`config.mk`:
```
export PLATFORM = asap7
export DESIGN_NAME = stage_sequencer_flat
export DESIGN_NICKNAME = d
export VERILOG_FILES = /design/src/rtl/game_flow_pkg.sv /design/src/rtl/stage_sequencer_if.sv /design/src/rtl/stage_sequencer_ticker.sv /design/src/rtl/stage_sequencer.sv /design/src/flat_wrapper.sv
export SDC_FILE = /design/constraint.sdc
export NUM_CORES = 1
export LEC_CHECK = 0
export BUFFER_PORTS_ARGS = -buffer_cell BUFx2_ASAP7_75t_R
export CAP_MARGIN = 20
export CORE_MARGIN = 1
export CORE_UTILIZATION = 45
export CORNER = TC
export CTS_BUF_LIST = BUFx16f_ASAP7_75t_R
export CTS_CLUSTER_SIZE = 12
export DETAILED_ROUTE_END_ITERATION = 8
export HOLD_SLACK_MARGIN = 6.0
export SLEW_MARGIN = 30
export SYNTH_ARGS = -nofsm -noshare
export SYNTH_HDL_FRONTEND = slang
export SYNTH_SLANG_ARGS = --single-unit
```
`constraint.sdc`:
```
# times in ps, capacitances in fF
create_clock -name clk -period 390 [get_ports clk]
set_input_delay 78 -clock clk [delete_from_list [all_inputs] [get_ports clk]]
set_output_delay 78 -clock clk [all_outputs]
set_load 2 [all_outputs]
```
`src/rtl/game_flow_pkg.sv`:
```
// game_flow_pkg: shared types and defaults for the game-flow sequencer.
//   stage_t             - top-level game-flow state encoding
//   DEFAULT_CLK_FREQ_HZ - default clock rate, one oneSecPulse per this many clks
// Optional feature macro used by the files importing this package: PAUSE_EN.
package game_flow_pkg;

    typedef enum logic [2:0] {
        TITLE       = 3'd0,
        PLAY        = 3'd1,
        RESULT_OK   = 3'd2,
        RESULT_FAIL = 3'd3,
        GAME_WON    = 3'd4
    } stage_t;

    localparam int DEFAULT_CLK_FREQ_HZ = 25_000_000;

endpackage

```
`src/rtl/stage_sequencer_if.sv`:
```
// stage_sequencer_if: bundle between the sequencer, its key inputs and the level stage.
// Parameter MAX_LEVEL sizes levelIndex ($clog2(MAX_LEVEL+1) bits).
// Signals:
//   startKey, pauseKey      in  debounced keys, level-sensitive (rising edge used)
//   stageEnded              in  1-clk pulse from level stage
//   stageFailed             in  verdict, qualified by stageEnded
//   lastLevelEnded          in  final level done, qualified by stageEnded
//   levelEnable             out high only in PLAY; rising edge reloads the level
//   cycleLevel              out 1-clk pulse on entering PLAY
//   oneSecPulse             out 1-clk pulse every CLK_FREQ_HZ clks
//   titleEnable/resultEnable/resultWin  screen selects
//   levelIndex              out current level
//   paused                  out pause flag
// Handshake: no valid/ready pairs here; stageEnded is a single-cycle strobe that
// qualifies stageFailed/lastLevelEnded, and every output is a registered level
// except cycleLevel/oneSecPulse, which are registered single-cycle strobes.
// Macro PAUSE_EN adds pauseKey and paused.
interface stage_sequencer_if #(
    parameter int MAX_LEVEL = 1
);
    localparam int LW = $clog2(MAX_LEVEL + 1);

    logic          startKey;
    logic          stageEnded;
    logic          stageFailed;
    logic          lastLevelEnded;
    logic          levelEnable;
    logic          cycleLevel;
    logic          oneSecPulse;
    logic          titleEnable;
    logic          resultEnable;
    logic          resultWin;
    logic [LW-1:0] levelIndex;

`ifdef PAUSE_EN
    logic          pauseKey;
    logic          paused;

    modport master (
        input  startKey, stageEnded, stageFailed, lastLevelEnded, pauseKey,
        output levelEnable, cycleLevel, oneSecPulse, titleEnable,
               resultEnable, resultWin, levelIndex, paused
    );
    modport slave (
        output startKey, stageEnded, stageFailed, lastLevelEnded, pauseKey,
        input  levelEnable, cycleLevel, oneSecPulse, titleEnable,
               resultEnable, resultWin, levelIndex, paused
    );
`else
    modport master (
        input  startKey, stageEnded, stageFailed, lastLevelEnded,
        output levelEnable, cycleLevel, oneSecPulse, titleEnable,
               resultEnable, resultWin, levelIndex
    );
    modport slave (
        output startKey, stageEnded, stageFailed, lastLevelEnded,
        input  levelEnable, cycleLevel, oneSecPulse, titleEnable,
               resultEnable, resultWin, levelIndex
    );
`endif

endinterface

```
`src/rtl/stage_sequencer_ticker.sv`:
```
// one_sec_ticker: free-running 0..CLK_FREQ_HZ-1 counter with a registered pulse.
// Ports:
//   clk, resetN  clock, async active-low reset
//   clear        restart the count at 0 (state entry); suppresses the pulse
//   hold         freeze the count and suppress the pulse
//   pulse        registered, high for the cycle the count has wrapped to 0
//   wrap         combinational: the count wraps on the coming edge (ignores clear,
//                so a consumer may use it to decide on a clear without a loop)
module one_sec_ticker
    import game_flow_pkg::*;
#(
    parameter int CLK_FREQ_HZ = DEFAULT_CLK_FREQ_HZ
) (
    input  logic clk,
    input  logic resetN,
    input  logic clear,
    input  logic hold,
    output logic pulse,
    output logic wrap
);
    localparam int CW = (CLK_FREQ_HZ > 1) ? $clog2(CLK_FREQ_HZ) : 1;
    localparam logic [CW-1:0] LAST = CW'(CLK_FREQ_HZ - 1);

    logic [CW-1:0] count_q, count_d;
    logic          pulse_q;

    always_comb begin
        wrap    = !hold && (count_q == LAST);
        count_d = count_q;
        if (clear) begin
            count_d = '0;
        end else if (!hold) begin
            count_d = (count_q == LAST) ? '0 : count_q + CW'(1);
        end
    end

    always_ff @(posedge clk or negedge resetN) begin
        if (!resetN) begin
            count_q <= '0;
            pulse_q <= 1'b0;
        end else begin
            count_q <= count_d;
            pulse_q <= wrap && !clear;
        end
    end

    assign pulse = pulse_q;

endmodule

```
`src/rtl/stage_sequencer.sv`:
```
// stage_sequencer: game-flow FSM upstream of the level stage.
// TITLE -> PLAY -> RESULT_OK / RESULT_FAIL / GAME_WON -> next level or TITLE.
// Ports:
//   clk, resetN   clock, async active-low reset
//   bus           stage_sequencer_if.master (keys, level-stage status, screen outputs)
//   state_dbg_o   current FSM state
// Parameters: CLK_FREQ_HZ, MAX_LEVEL, RESULT_HOLD_S (>= 1).
// Macro PAUSE_EN: pauseKey toggles a pause in PLAY that freezes the second counter.
// All outputs are registered from the next state, so they change on the same
// edge the state register does.
module stage_sequencer
    import game_flow_pkg::*;
#(
    parameter int CLK_FREQ_HZ   = DEFAULT_CLK_FREQ_HZ,
    parameter int MAX_LEVEL     = 1,
    parameter int RESULT_HOLD_S = 3
) (
    input  logic             clk,
    input  logic             resetN,
    stage_sequencer_if.master bus,
    output stage_t           state_dbg_o
);
    localparam int LW = $clog2(MAX_LEVEL + 1);
    localparam int HW = $clog2(RESULT_HOLD_S + 1);
    localparam logic [LW-1:0] LAST_LEVEL = LW'(MAX_LEVEL - 1);
    localparam logic [HW-1:0] HOLD_LAST  = HW'(RESULT_HOLD_S - 1);
    localparam logic [HW-1:0] HOLD_MAX   = HW'(RESULT_HOLD_S);

    stage_t        state_q, state_d;
    logic          start_prev_q;
    logic [HW-1:0] hold_cnt_q, hold_cnt_d;
    logic [LW-1:0] level_q, level_d;
    logic          level_en_q, level_en_d;
    logic          cycle_q, cycle_d;
    logic          title_q, title_d;
    logic          result_q, result_d;
    logic          win_q, win_d;

    logic start_rise, entering, timeout, in_hold_state;
    logic tick_wrap, tick_pulse, tick_hold;

    // Previous key value resets high so a key held through reset never starts a game.
    assign start_rise = bus.startKey && !start_prev_q;
    assign in_hold_state = (state_q == RESULT_OK) || (state_q == RESULT_FAIL);
    // Timeout fires on the wrap that would bring holdCnt to RESULT_HOLD_S.
    assign timeout = tick_wrap && (hold_cnt_q == HOLD_LAST);
    assign entering = (state_d != state_q);

`ifdef PAUSE_EN
    logic pause_prev_q, paused_q, paused_d;
    logic pause_rise;

    assign pause_rise = bus.pauseKey && !pause_prev_q;
    assign tick_hold  = paused_q;

    always_comb begin
        paused_d = paused_q;
        if (state_d != PLAY) begin
            paused_d = 1'b0;
        end else if (state_q == PLAY && pause_rise) begin
            paused_d = !paused_q;
        end
    end

    always_ff @(posedge clk or negedge resetN) begin
        if (!resetN) begin
            pause_prev_q <= 1'b1;
            paused_q     <= 1'b0;
        end else begin
            pause_prev_q <= bus.pauseKey;
            paused_q     <= paused_d;
        end
    end

    assign bus.paused = paused_q;
`else
    assign tick_hold = 1'b0;
`endif

    one_sec_ticker #(
        .CLK_FREQ_HZ(CLK_FREQ_HZ)
    ) u_ticker (
        .clk    (clk),
        .resetN (resetN),
        .clear  (entering),
        .hold   (tick_hold),
        .pulse  (tick_pulse),
        .wrap   (tick_wrap)
    );

    // State register
    always_ff @(posedge clk or negedge resetN) begin
        if (!resetN) begin
            state_q <= TITLE;
        end else begin
            state_q <= state_d;
        end
    end

    // Next-state logic; in PLAY startKey is simply not looked at, so stageEnded wins.
    always_comb begin
        state_d = state_q;
        case (state_q)
            TITLE: begin
                if (start_rise) state_d = PLAY;
            end
            PLAY: begin
                if (bus.stageEnded) begin
                    if (bus.stageFailed) begin
                        state_d = RESULT_FAIL;
                    end else if (bus.lastLevelEnded || level_q == LAST_LEVEL) begin
                        state_d = GAME_WON;
                    end else begin
                        state_d = RESULT_OK;
                    end
                end
            end
            RESULT_OK: begin
                if (timeout || start_rise) state_d = PLAY;
            end
            RESULT_FAIL: begin
                if (timeout || start_rise) state_d = TITLE;
            end
            GAME_WON: begin
                if (start_rise) state_d = TITLE;
            end
            default: state_d = TITLE;
        endcase
    end

    // Output logic, computed from the next state and registered below.
    always_comb begin
        level_en_d = (state_d == PLAY);
        cycle_d    = entering && (state_d == PLAY);
        title_d    = (state_d == TITLE);
        result_d   = (state_d == RESULT_OK) || (state_d == RESULT_FAIL) ||
                     (state_d == GAME_WON);
        win_d      = (state_d == RESULT_OK) || (state_d == GAME_WON);
    end

    // Datapath: hold counter and level index.
    always_comb begin
        hold_cnt_d = hold_cnt_q;
        if (entering) begin
            hold_cnt_d = '0;
        end else if (in_hold_state && tick_wrap && hold_cnt_q != HOLD_MAX) begin
            hold_cnt_d = hold_cnt_q + HW'(1);
        end

        level_d = level_q;
        if (entering && state_d == TITLE) begin
            level_d = '0;
        end else if (entering && state_d == PLAY) begin
            if (state_q == RESULT_OK) begin
                level_d = (level_q == LAST_LEVEL) ? level_q : level_q + LW'(1);
            end else begin
                level_d = '0;
            end
        end
    end

    always_ff @(posedge clk or negedge resetN) begin
        if (!resetN) begin
            start_prev_q <= 1'b1;
            hold_cnt_q   <= '0;
            level_q      <= '0;
            level_en_q   <= 1'b0;
            cycle_q      <= 1'b0;
            title_q      <= 1'b1;
            result_q     <= 1'b0;
            win_q        <= 1'b0;
        end else begin
            start_prev_q <= bus.startKey;
            hold_cnt_q   <= hold_cnt_d;
            level_q      <= level_d;
            level_en_q   <= level_en_d;
            cycle_q      <= cycle_d;
            title_q      <= title_d;
            result_q     <= result_d;
            win_q        <= win_d;
        end
    end

    assign bus.levelEnable  = level_en_q;
    assign bus.cycleLevel   = cycle_q;
    assign bus.oneSecPulse  = tick_pulse;
    assign bus.titleEnable  = title_q;
    assign bus.resultEnable = result_q;
    assign bus.resultWin    = win_q;
    assign bus.levelIndex   = level_q;
    assign state_dbg_o      = state_q;

endmodule

```
`src/flat_wrapper.sv`:
```
// flat-port wrapper written by rule: the top's interface ports become plain ports
module stage_sequencer_flat import game_flow_pkg::*;
#(
    parameter int CLK_FREQ_HZ   = DEFAULT_CLK_FREQ_HZ,
    parameter int MAX_LEVEL     = 1,
    parameter int RESULT_HOLD_S = 3
)
  (clk, resetN, state_dbg_o, bus_startKey, bus_stageEnded, bus_stageFailed, bus_lastLevelEnded, bus_levelEnable, bus_cycleLevel, bus_oneSecPulse, bus_titleEnable, bus_resultEnable, bus_resultWin, bus_levelIndex);
  stage_sequencer_if #(.MAX_LEVEL(MAX_LEVEL)) bus_i ();
  input  logic clk;
  input  logic resetN;
  output stage_t state_dbg_o;
  input wire logic [$bits(bus_i.startKey)-1:0] bus_startKey;
  input wire logic [$bits(bus_i.stageEnded)-1:0] bus_stageEnded;
  input wire logic [$bits(bus_i.stageFailed)-1:0] bus_stageFailed;
  input wire logic [$bits(bus_i.lastLevelEnded)-1:0] bus_lastLevelEnded;
  output wire logic [$bits(bus_i.levelEnable)-1:0] bus_levelEnable;
  output wire logic [$bits(bus_i.cycleLevel)-1:0] bus_cycleLevel;
  output wire logic [$bits(bus_i.oneSecPulse)-1:0] bus_oneSecPulse;
  output wire logic [$bits(bus_i.titleEnable)-1:0] bus_titleEnable;
  output wire logic [$bits(bus_i.resultEnable)-1:0] bus_resultEnable;
  output wire logic [$bits(bus_i.resultWin)-1:0] bus_resultWin;
  output wire logic [$bits(bus_i.levelIndex)-1:0] bus_levelIndex;
  assign bus_i.startKey = bus_startKey;
  assign bus_i.stageEnded = bus_stageEnded;
  assign bus_i.stageFailed = bus_stageFailed;
  assign bus_i.lastLevelEnded = bus_lastLevelEnded;
  assign bus_levelEnable = bus_i.levelEnable;
  assign bus_cycleLevel = bus_i.cycleLevel;
  assign bus_oneSecPulse = bus_i.oneSecPulse;
  assign bus_titleEnable = bus_i.titleEnable;
  assign bus_resultEnable = bus_i.resultEnable;
  assign bus_resultWin = bus_i.resultWin;
  assign bus_levelIndex = bus_i.levelIndex;
  stage_sequencer #(.CLK_FREQ_HZ(CLK_FREQ_HZ), .MAX_LEVEL(MAX_LEVEL), .RESULT_HOLD_S(RESULT_HOLD_S)) u_core (.clk(clk), .resetN(resetN), .bus(bus_i), .state_dbg_o(state_dbg_o));
endmodule
```
==> run metrics, run 1 <==
share of the synthesized area in the top cell type=0.510; Cell Area, Placed=31.9 um2; share of layout cells above drive strength 1=0.227; clock share of power=0.384; Area Growth Syn to Fin=22.5%; crit path capture type=register; initial DRC count=5; synth top area cells=DFFASRHQNx1 (51%), AND3x1 (7.3%), OR3x1 (4.1%); RSZ-0062 raised after global routing=false; combinational power share=0.285; HPWL Detailed=333 um; status=finished clean; RePlAce Congestion=0.529; WL M4=21 um; clock insertion delay at the later pin of the skew report=40 ps; CTS tree=built; diode count=0; vias in the first global route=1745; Avg Vias per Cell=6.03; Tmin final=356 ps; cts repair resizes=0; largest net degree at the start of global routing=38; Rows=28; Synth async-reset ratio=1.00; H-tree depth=2; unique cell type count in the Yosys netlist=28; Commonest cells post-synth=DFFASRHQNx1 (37), INVx1 (24), AND3x1 (23), OR3x1 (13), NAND2x1 (11); worst slack, placed=33.5 ps; final setup vio count=0; Startpoint Class=register; worst clock skew=2.93 ps; Avg Cell Area, Syn=0.147 um2; Final nets=252; hold_buf cts=0; Placed Instances=295; die area=96.3 um2; total congestion overflow=0; crit path kind=register to register; CTS Root Cell=BUFx16f; Initial Utilization=0.468; Die Width=9.81 um; Cell Int Power=0.000235 W; clock sinks=37; M3 WL=241 um; Flop pwr share=0.331; Clock transition at path regs=11 ps; Routed WL=459 um; clk buf depth=2; # Post-CTS Setup Buffers=0; Mapped Area=27.5 um2; #FFs+latches synth=37; Net Sw Frac=0.336; pwr dens=10500 nW/um2; Port Buf Inserts=13; Worst Path Required=423 ps; area of the core=58.8 um2; TNS Setup=0 ps; Max Slew Vio Count=0; Die H=9.81 um; CP arrival=390 ps; post-synthesis sequential area ratio=0.510; final hold violation count=0; TritonRoute pass-1 iters=2; Final Worst Setup Slack=33.5 ps; VDD IR-drop max=2610 uV; IO Pins=16; wire length on M2=185 um; fmax=2810 MHz; leading area contributor after synthesis=DFFASRHQNx1; TritonCTS Buffers=5; Pleak=24.1 nW; GR Util All Layers=0.0604; DRC=0; final core occ=0.573; yosys warns=1; fin crit share=0.914; Routed Antenna Nets=0; first-pass GRT wire length=758 um; Max Cap Viol=0; hold crit path type=primary input to register; crit-path max FO=19; Non-Filler Instances=303; post-synthesis instance total=187; Synth Flop Type=DFFASRHQNx1; Worst Max-Slew Pin Slew=166 ps; Worst slew margin=0.480; sw power=0.000119 W; routed len/inst=1.51 um; post-route cell area=33.7 um2; count leader, synth=DFFASRHQNx1; vias=1826
sequential cells by signal, indices dropped and copies added, names as in the netlist:
register                 flops
u_core.bus.cycleLevel        1
u_core.state_dbg_o           3
u_core.bus.levelEnable       1
u_core.bus.titleEnable       1
u_core.start_prev_q          1
u_core.hold_cnt_q            2
u_core.bus.resultWin         1
u_core.u_ticker.count_q     25
u_core.u_ticker.pulse        1
u_core.bus.resultEnable      1
per-stage QoR:
| stage | total power, W | hold WS, ps |
|---|---|---|
| 3_5_place_dp | 0.000220 | 61.7 |
| 6_report | 0.000354 | 43.5 |
| 5_1_grt | 0.000366 | 42.2 |
| 4_1_cts | 0.000357 | 43.3 |
| 3_3_place_gp | 0.000219 | 61.2 |
| 2_1_floorplan | 0.000202 | 51.3 |
worst paths after layout:
check                                                         to  slack, ps  depth (start not counted)                                   from
min reg2reg                     u_core.hold_cnt_q[1]$_DFFE_PN0P_         61                          1       u_core.hold_cnt_q[1]$_DFFE_PN0P_
max                        u_core.u_ticker.count_q[13]$_DFF_PN0_         34                          7  u_core.u_ticker.count_q[21]$_DFF_PN0_
min                                u_core.start_prev_q$_DFF_PN1_         44                          1                           bus_startKey
max in group asynchronous          u_core.start_prev_q$_DFF_PN1_        248                          1                                 resetN
max reg2reg                u_core.u_ticker.count_q[13]$_DFF_PN0_         34                          7  u_core.u_ticker.count_q[21]$_DFF_PN0_
min in group asynchronous        u_core.state_dbg_o[1]$_DFF_PN0_         72                          1                                 resetN
cell usage in the layout, fill, tap and decap left out, drive strengths merged:
cell / count
AO21: 4
INV: 27
OR4: 9
DFFASRHQN: 37
BUF: 28
OR5: 4
NOR2: 9
TIEHI: 37
XNOR2: 2
AND2: 3
OA211: 2
OAI21: 8
OA21: 3
OR3: 14
AND3: 24
OR2: 6
AND4: 8
AND5: 3
AOI21: 1
XOR2: 6
TIELO: 1
NAND2: 11
power groups by stage:
stage          combinational [W]  clock [W]  sequential [W]
2_1_floorplan          0.0000877          0        0.000114
3_3_place_gp            0.000101          0        0.000118
3_5_place_dp            0.000102          0        0.000118
4_1_cts                 0.000102   0.000138        0.000117
5_1_grt                 0.000107   0.000141        0.000119
6_report                0.000101   0.000136        0.000117
critical path: stages (launching register included):
cell and delay [ps]:
DFFASRHQNx1 66, OR5x1 56, OR5x1 46, OR4x1 47, AND3x1 26, OA21x2 49, BUFx3 37, AND4x1 20
cells by family after synthesis:
family / after synthesis / synth area share
other cells: 2 / 0.00318
flops: 37 / 0.510
compound gates: 18 / 0.0706
simple gates: 91 / 0.309
xor+xnor: 8 / 0.0467
buf+inv: 31 / 0.0605
final cells by class:
class	instances	area, um2
clock buffers	5	1.60
clock inverters	3	0.175
fillers	324	25.1
inverters	24	1.05
multi-input cells	117	11.7
flip-flops and latches	37	14.0
well taps	56	1.63
tie cells	38	1.66
repair buffers	23	1.82
metal layers:
| layer | vias to the layer above | track usage | part of all wire |
|---|---|---|---|
| M7 | - | 0 | 0 |
| M6 | 0 | 0 | 0 |
| M5 | 0 | 0.0192 | 0.022 |
| M4 | 13 | 0.0159 | 0.046 |
| M3 | 66 | 0.127 | 0.53 |
| M2 | 1027 | 0.131 | 0.40 |
| M1 | 720 | - | - |
Power figures use the tool's default switching activity.
==> run 2, diff against run 1 <==
--- a/config.mk
+++ b/config.mk
@@ -8,8 +8,8 @@
 export BUFFER_PORTS_ARGS = -buffer_cell BUFx2_ASAP7_75t_R
 export CAP_MARGIN = 20
-export CORE_MARGIN = 1
 export CORE_UTILIZATION = 45
 export CORNER = TC
 export CTS_BUF_LIST = BUFx16f_ASAP7_75t_R
+export CTS_CLUSTER_DIAMETER = 10
 export CTS_CLUSTER_SIZE = 12
 export DETAILED_ROUTE_END_ITERATION = 8
==> constraint.sdc (replaced) <==
# times in ps, capacitances in fF
create_clock -name clk -period 390 [get_ports clk]
set_input_delay 0 -clock clk [delete_from_list [all_inputs] [get_ports clk]]
set_output_delay 0 -clock clk [all_outputs]
set_load 2 [all_outputs]
==> run metrics, run 2 (synthesized netlist as in run 1, its figures left out) <==
status=finished clean; worst setup path startpoint=u_core.u_ticker.count_q[0]$_DFF_PN0_; # fillers=340 (+4.9%); TritonCTS Buffers=5 (unchanged); Final Worst Setup Slack=36.4 ps (+2.88 ps); TritonRoute pass-1 iters=2 (unchanged); largest net degree at the start of global routing=38 (unchanged); Final nets=255 (+1.2%); crit-path max FO=5 (-14); CP arrival=374 ps (-15 ps); fmax=2830 MHz (+0.81%); Initial Utilization=0.468 (unchanged); R2R Path End=u_core.u_ticker.count_q[21]$_DFF_PN0_; max reg flops=25 (unchanged); area of the core=58.8 um2 (unchanged); total congestion overflow=0 (unchanged); # Post-CTS Setup Buffers=0 (unchanged); clock insertion delay at the later pin of the skew report=41 ps (about the same); Die H=9.81 um (unchanged); clk buf depth=2 (unchanged); cells on worst reg2reg path=6 (-1); Max Slew Vio Count=0 (unchanged); CTS Root Cell=BUFx16f; clock sinks=37 (unchanged); Worst slew margin=0.479 (-0.000538); die area=96.3 um2 (unchanged); vias in the first global route=1759 (+0.80%); HPWL Detailed=338 um (+1.7%); Worst Path Required=411 ps (-12 ps); crit path kind=register to register; share of layout cells above drive strength 1=0.224 (-0.00272); Worst setup endpoint=u_core.u_ticker.count_q[21]$_DFF_PN0_; fin crit share=0.907 (-0.00738); VDD IR-drop max=2700 uV (+3.4%); Tmin final=354 ps (-2.88 ps); first-pass GRT wire length=796 um (+5.0%); cell chain of the critical path=OR4x2, OR3x2, OR5x1, OR4x1, XOR2x2, AND3x2; initial DRC count=30 (+25); Clock transition at path regs=11 ps (about the same); IO Pins=16 (unchanged); crit-path max cell delay=74 ps (+8 ps); final core occ=0.577 (+0.00372); Area Growth Syn to Fin=23.3%; Rows=28 (unchanged); H-tree depth=2 (unchanged); pwr dens=10500 nW/um2 (-0.35%); Worst Max-Slew Pin Slew=167 ps (+0.172 ps); Avg Vias per Cell=6.05 (+0.43%); worst slack, placed=38.1 ps (+4.62 ps); crit path capture type=register; diode count=0 (unchanged); hold crit path type=primary input to asynchronous set/reset pin; Routed WL=464 um (+1.1%); Placed Instances=294 (-0.34%); CP max stage cell=DFFASRHQNx1; final setup vio count=0 (unchanged); Non-Filler Instances=306 (+0.99%); GR Util All Layers=0.0628 (+0.00240); CTS tree=built; vias=1852 (+1.4%); final hold violation count=0 (unchanged); WL M4=28 um (+33%); wire length on M2=187 um (+1.1%); RSZ-0062 raised after global routing=false; most frequent cells in the layout=DFFASRHQNx1 (37), TIEHIx1 (37), INVx1 (27); Max Cap Viol=0 (unchanged); Routed Antenna Nets=0 (unchanged); routed len/inst=1.52 um (about the same); Die Width=9.81 um (unchanged); worst clock skew=3.28 ps (+0.355 ps); FF-to-FF setup slack=36 ps (+3 ps); Pleak=24.2 nW (+0.50%); Startpoint Class=register; DRC=0 (unchanged); Port Buf Inserts=13 (unchanged); Largest Register=u_core.u_ticker.count_q; worst r2r src=u_core.u_ticker.count_q[0]$_DFF_PN0_; cts repair resizes=0 (unchanged); TNS Setup=0 ps (unchanged); M3 WL=233 um (-3.3%); RePlAce Congestion=0.538 (+1.7%)
-- run 2: layout make-up --
class | instances | area [um2] | area share
Clock buffer | 5 | 1.60 | 0.0473
Clock inverter | 3 | 0.131 | 0.00387
Inverter | 24 | 1.05 | 0.0310
Multi-Input combinational cell | 117 | 11.7 | 0.345
Sequential cell | 37 | 14.0 | 0.414
Tap cell | 56 | 1.63 | 0.0482
Tie cell | 38 | 1.66 | 0.0490
Timing Repair Buffer | 26 | 2.08 | 0.0615
-- run 2: through the flow --
stage | total power (W) | hold slack, ps | instance area, um2
floorplan | 0.000202 | -26.7 | 29.1
global placement | 0.000221 | 8.75 | 31.9
detailed placement | 0.000222 | 8.87 | 31.9
CTS | 0.000358 | 6.95 | 33.9
global route | 0.000367 | 8.41 | 33.9
finish | 0.000355 | 4.25 | 33.9
-- run 2: how the worst min path moves through the flow --
stage | startpoint | endpoint | slack [ps] | cells past startpoint
global route | bus_stageEnded | u_core.state_dbg_o[2]$_DFF_PN0_ | 8 | 3
floorplan | resetN | u_core.bus.titleEnable$_DFF_PN1_ | -27 | 0
CTS | resetN | u_core.state_dbg_o[2]$_DFF_PN0_ | 7 | 2
global placement | bus_startKey | u_core.start_prev_q$_DFF_PN1_ | 9 | 1
finish | resetN | u_core.state_dbg_o[2]$_DFF_PN0_ | 4 | 2
detailed placement | bus_startKey | u_core.start_prev_q$_DFF_PN1_ | 9 | 1
-- run 2: layer usage --
layer  vias to the layer above  part of all wire  global-route usage
M1                         726                 -                   -
M2                        1035              0.40               0.142
M3                          76              0.50               0.122
M4                          15             0.060              0.0205
M5                           0             0.030              0.0218
M6                           0                 0                   0
M7                           -                 0                   0
-- run 2: critical path, delay by kind of cell (launching register included) --
kind / cells / cell delay, ps
and+or+nand+nor: 5 / 222
xor gates and xnor gates: 1 / 37
DFF: 1 / 74
-- run 2: timing repair --
item,in CTS,in global routing
endpoints found under the setup margin,0,0
endpoints found under the hold margin,36,0
hold buffers,4,0
-- run 2: power by group --
group          internal, W  switching (W)
logic            0.0000475      0.0000565
registers        0.0000994      0.0000180
clock network    0.0000897      0.0000441
==> run 3, diff against run 2 <==
Settings changed: CELL_PAD_IN_SITES_DETAIL_PLACEMENT set to 1, CELL_PAD_IN_SITES_GLOBAL_PLACEMENT set to 2, CORE_UTILIZATION 45 to 41, PLACE_DENSITY set to 0.85.
==> run metrics, run 3 (synthesized netlist as in run 1, its figures left out) <==
initial DRC count=28 (-6.7%); Startpoint Class=register; cts repair resizes=0 (unchanged); crit path capture type=register; HPWL Detailed=375 um (+11%); clk buf depth=2 (unchanged); VDD IR-drop max=2850 uV (+5.6%); Largest Register=u_core.u_ticker.count_q; Max Slew Vio Count=0 (unchanged); final setup vio count=0 (unchanged); post-route cell area=34.1 um2 (+0.69%); Final nets=256 (+0.39%); vias in the first global route=1821 (+3.5%); Port Buf Inserts=13 (unchanged); final hold violation count=0 (unchanged); Worst Path Required=410 ps (about the same); Worst slew margin=0.463 (-0.0162); TNS Setup=0 ps (unchanged); RePlAce Congestion=0.524 (-2.6%); crit-path max FO=5 (unchanged); Rows=30 (+7.1%); R2R Path End=u_core.u_ticker.count_q[20]$_DFF_PN0_; vias=1909 (+3.1%); crit path kind=register to register; DRC=0 (unchanged); IO Pins=16 (unchanged); CP arrival=378 ps (+3 ps); diode count=0 (unchanged); Routed Antenna Nets=0 (unchanged); Routed WL=513 um (+11%); worst r2r src=u_core.u_ticker.count_q[5]$_DFF_PN0_; Die H=10.2 um (+3.8%); most frequent cells in the layout=DFFASRHQNx1 (37), TIEHIx1 (37), INVx1 (25); clock insertion delay at the later pin of the skew report=40 ps (about the same); Max Cap Viol=0 (unchanged); Area Growth Syn to Fin=24.2%; clock sinks=37 (unchanged); hold_buf cts=4 (unchanged); first-pass GRT wire length=861 um (+8.2%); fin crit share=0.917 (+0.00991); status=finished clean; pwr dens=10500 nW/um2 (+0.19%); final core occ=0.517 (-0.0599); Worst Max-Slew Pin Slew=172 ps (+5.19 ps); Die Width=10.2 um (+3.8%); CTS Root Cell=BUFx16f; Non-Filler Instances=311 (+1.6%); Clock transition at path regs=11 ps (about the same); Avg Vias per Cell=6.14 (+1.4%); max reg flops=25 (unchanged); Tmin final=357 ps (+3.87 ps); share of layout cells above drive strength 1=0.235 (+0.0111); largest net degree at the start of global routing=38 (unchanged); worst clock skew=2.73 ps (-0.559 ps); hold crit path type=primary input to asynchronous set/reset pin; CTS tree=built; cells on worst reg2reg path=7 (+1); RSZ-0062 raised after global routing=false; routed len/inst=1.65 um (+8.8%); total congestion overflow=0 (unchanged); Pleak=24.5 nW (+1.1%); FF-to-FF setup slack=33 ps (-4 ps); GR Util All Layers=0.0664 (+0.00362); Placed Instances=299 (+1.7%); TritonRoute pass-1 iters=2 (unchanged); Initial Utilization=0.416 (-0.0514); Cell Area, Placed=32.1 um2 (+0.64%); area of the core=66.0 um2 (+12%); # Post-CTS Setup Buffers=0 (unchanged); die area=104 um2 (+7.7%); fmax=2800 MHz (-1.1%); H-tree depth=2 (unchanged); TritonCTS Buffers=5 (unchanged)
-- run 3: changes by cell type in the layout (fill, tap and decap cells not counted), sizes merged --
cell / before / now
BUF: 31 / 32
-- run 3: cell type report --
class	instances	area [um2]
clock buffers	5	1.60
well taps	60	1.75
tie cells	38	1.66
multi-input cells	117	11.7
clock inverters	3	0.160
inverters	24	1.05
fillers	448	31.9
repair buffers	27	2.17
flip-flops and latches	37	14.0
-- run 3: where the power goes --
group	internal, W	leakage [nW]	switching (W)
Combinational	0.0000475	16.3	0.0000566
Clock	0.0000901	2.69	0.0000469
Sequential	0.0000993	5.49	0.0000178
Total	0.000237	24.5	0.000121
-- run 3: metal layers --
| metal | share of wire | wire [um] | global-route usage |
|---|---|---|---|
| M2 | 0.42 | 216 | 0.155 |
| M3 | 0.51 | 264 | 0.133 |
| M4 | 0.041 | 21 | 0.0194 |
| M5 | 0.021 | 11 | 0.0181 |
| M6 | 0 | 0 | 0 |
| M7 | 0 | 0 | 0 |
-- run 3: worst max path at each step --
stage / startpoint / to / slack (ps) / cells past startpoint
6_report: u_core.u_ticker.count_q[5]$_DFF_PN0_ / u_core.u_ticker.count_q[20]$_DFF_PN0_ / 33 / 7
5_1_grt: u_core.u_ticker.count_q[4]$_DFF_PN0_ / u_core.u_ticker.count_q[20]$_DFF_PN0_ / 19 / 7
4_1_cts: u_core.u_ticker.count_q[5]$_DFF_PN0_ / u_core.u_ticker.count_q[20]$_DFF_PN0_ / 34 / 7
3_5_place_dp: u_core.u_ticker.count_q[5]$_DFF_PN0_ / u_core.u_ticker.count_q[20]$_DFF_PN0_ / 34 / 7
3_3_place_gp: u_core.u_ticker.count_q[0]$_DFF_PN0_ / u_core.u_ticker.count_q[20]$_DFF_PN0_ / 38 / 7
2_1_floorplan: u_core.u_ticker.count_q[0]$_DFF_PN0_ / u_core.u_ticker.count_q[21]$_DFF_PN0_ / 13 / 7
-- run 3: stage by stage --
stage	power (W)	setup WS [ps]	hold slack, ps
after floorplan	0.000202	13.0	-26.7
after global placement	0.000222	38.3	8.40
after detailed placement	0.000223	34.3	8.54
after CTS	0.000360	33.6	6.06
after global routing	0.000371	19.0	6.46
final	0.000358	32.6	3.51
-- run 3: critical path: stages (launching register included) --
cell	delay (ps)
DFFASRHQNx1	73
OR4x1	50
OR3x2	39
OR5x1	62
BUFx3	32
OR3x1	35
NAND2x1	13
AND4x1	32
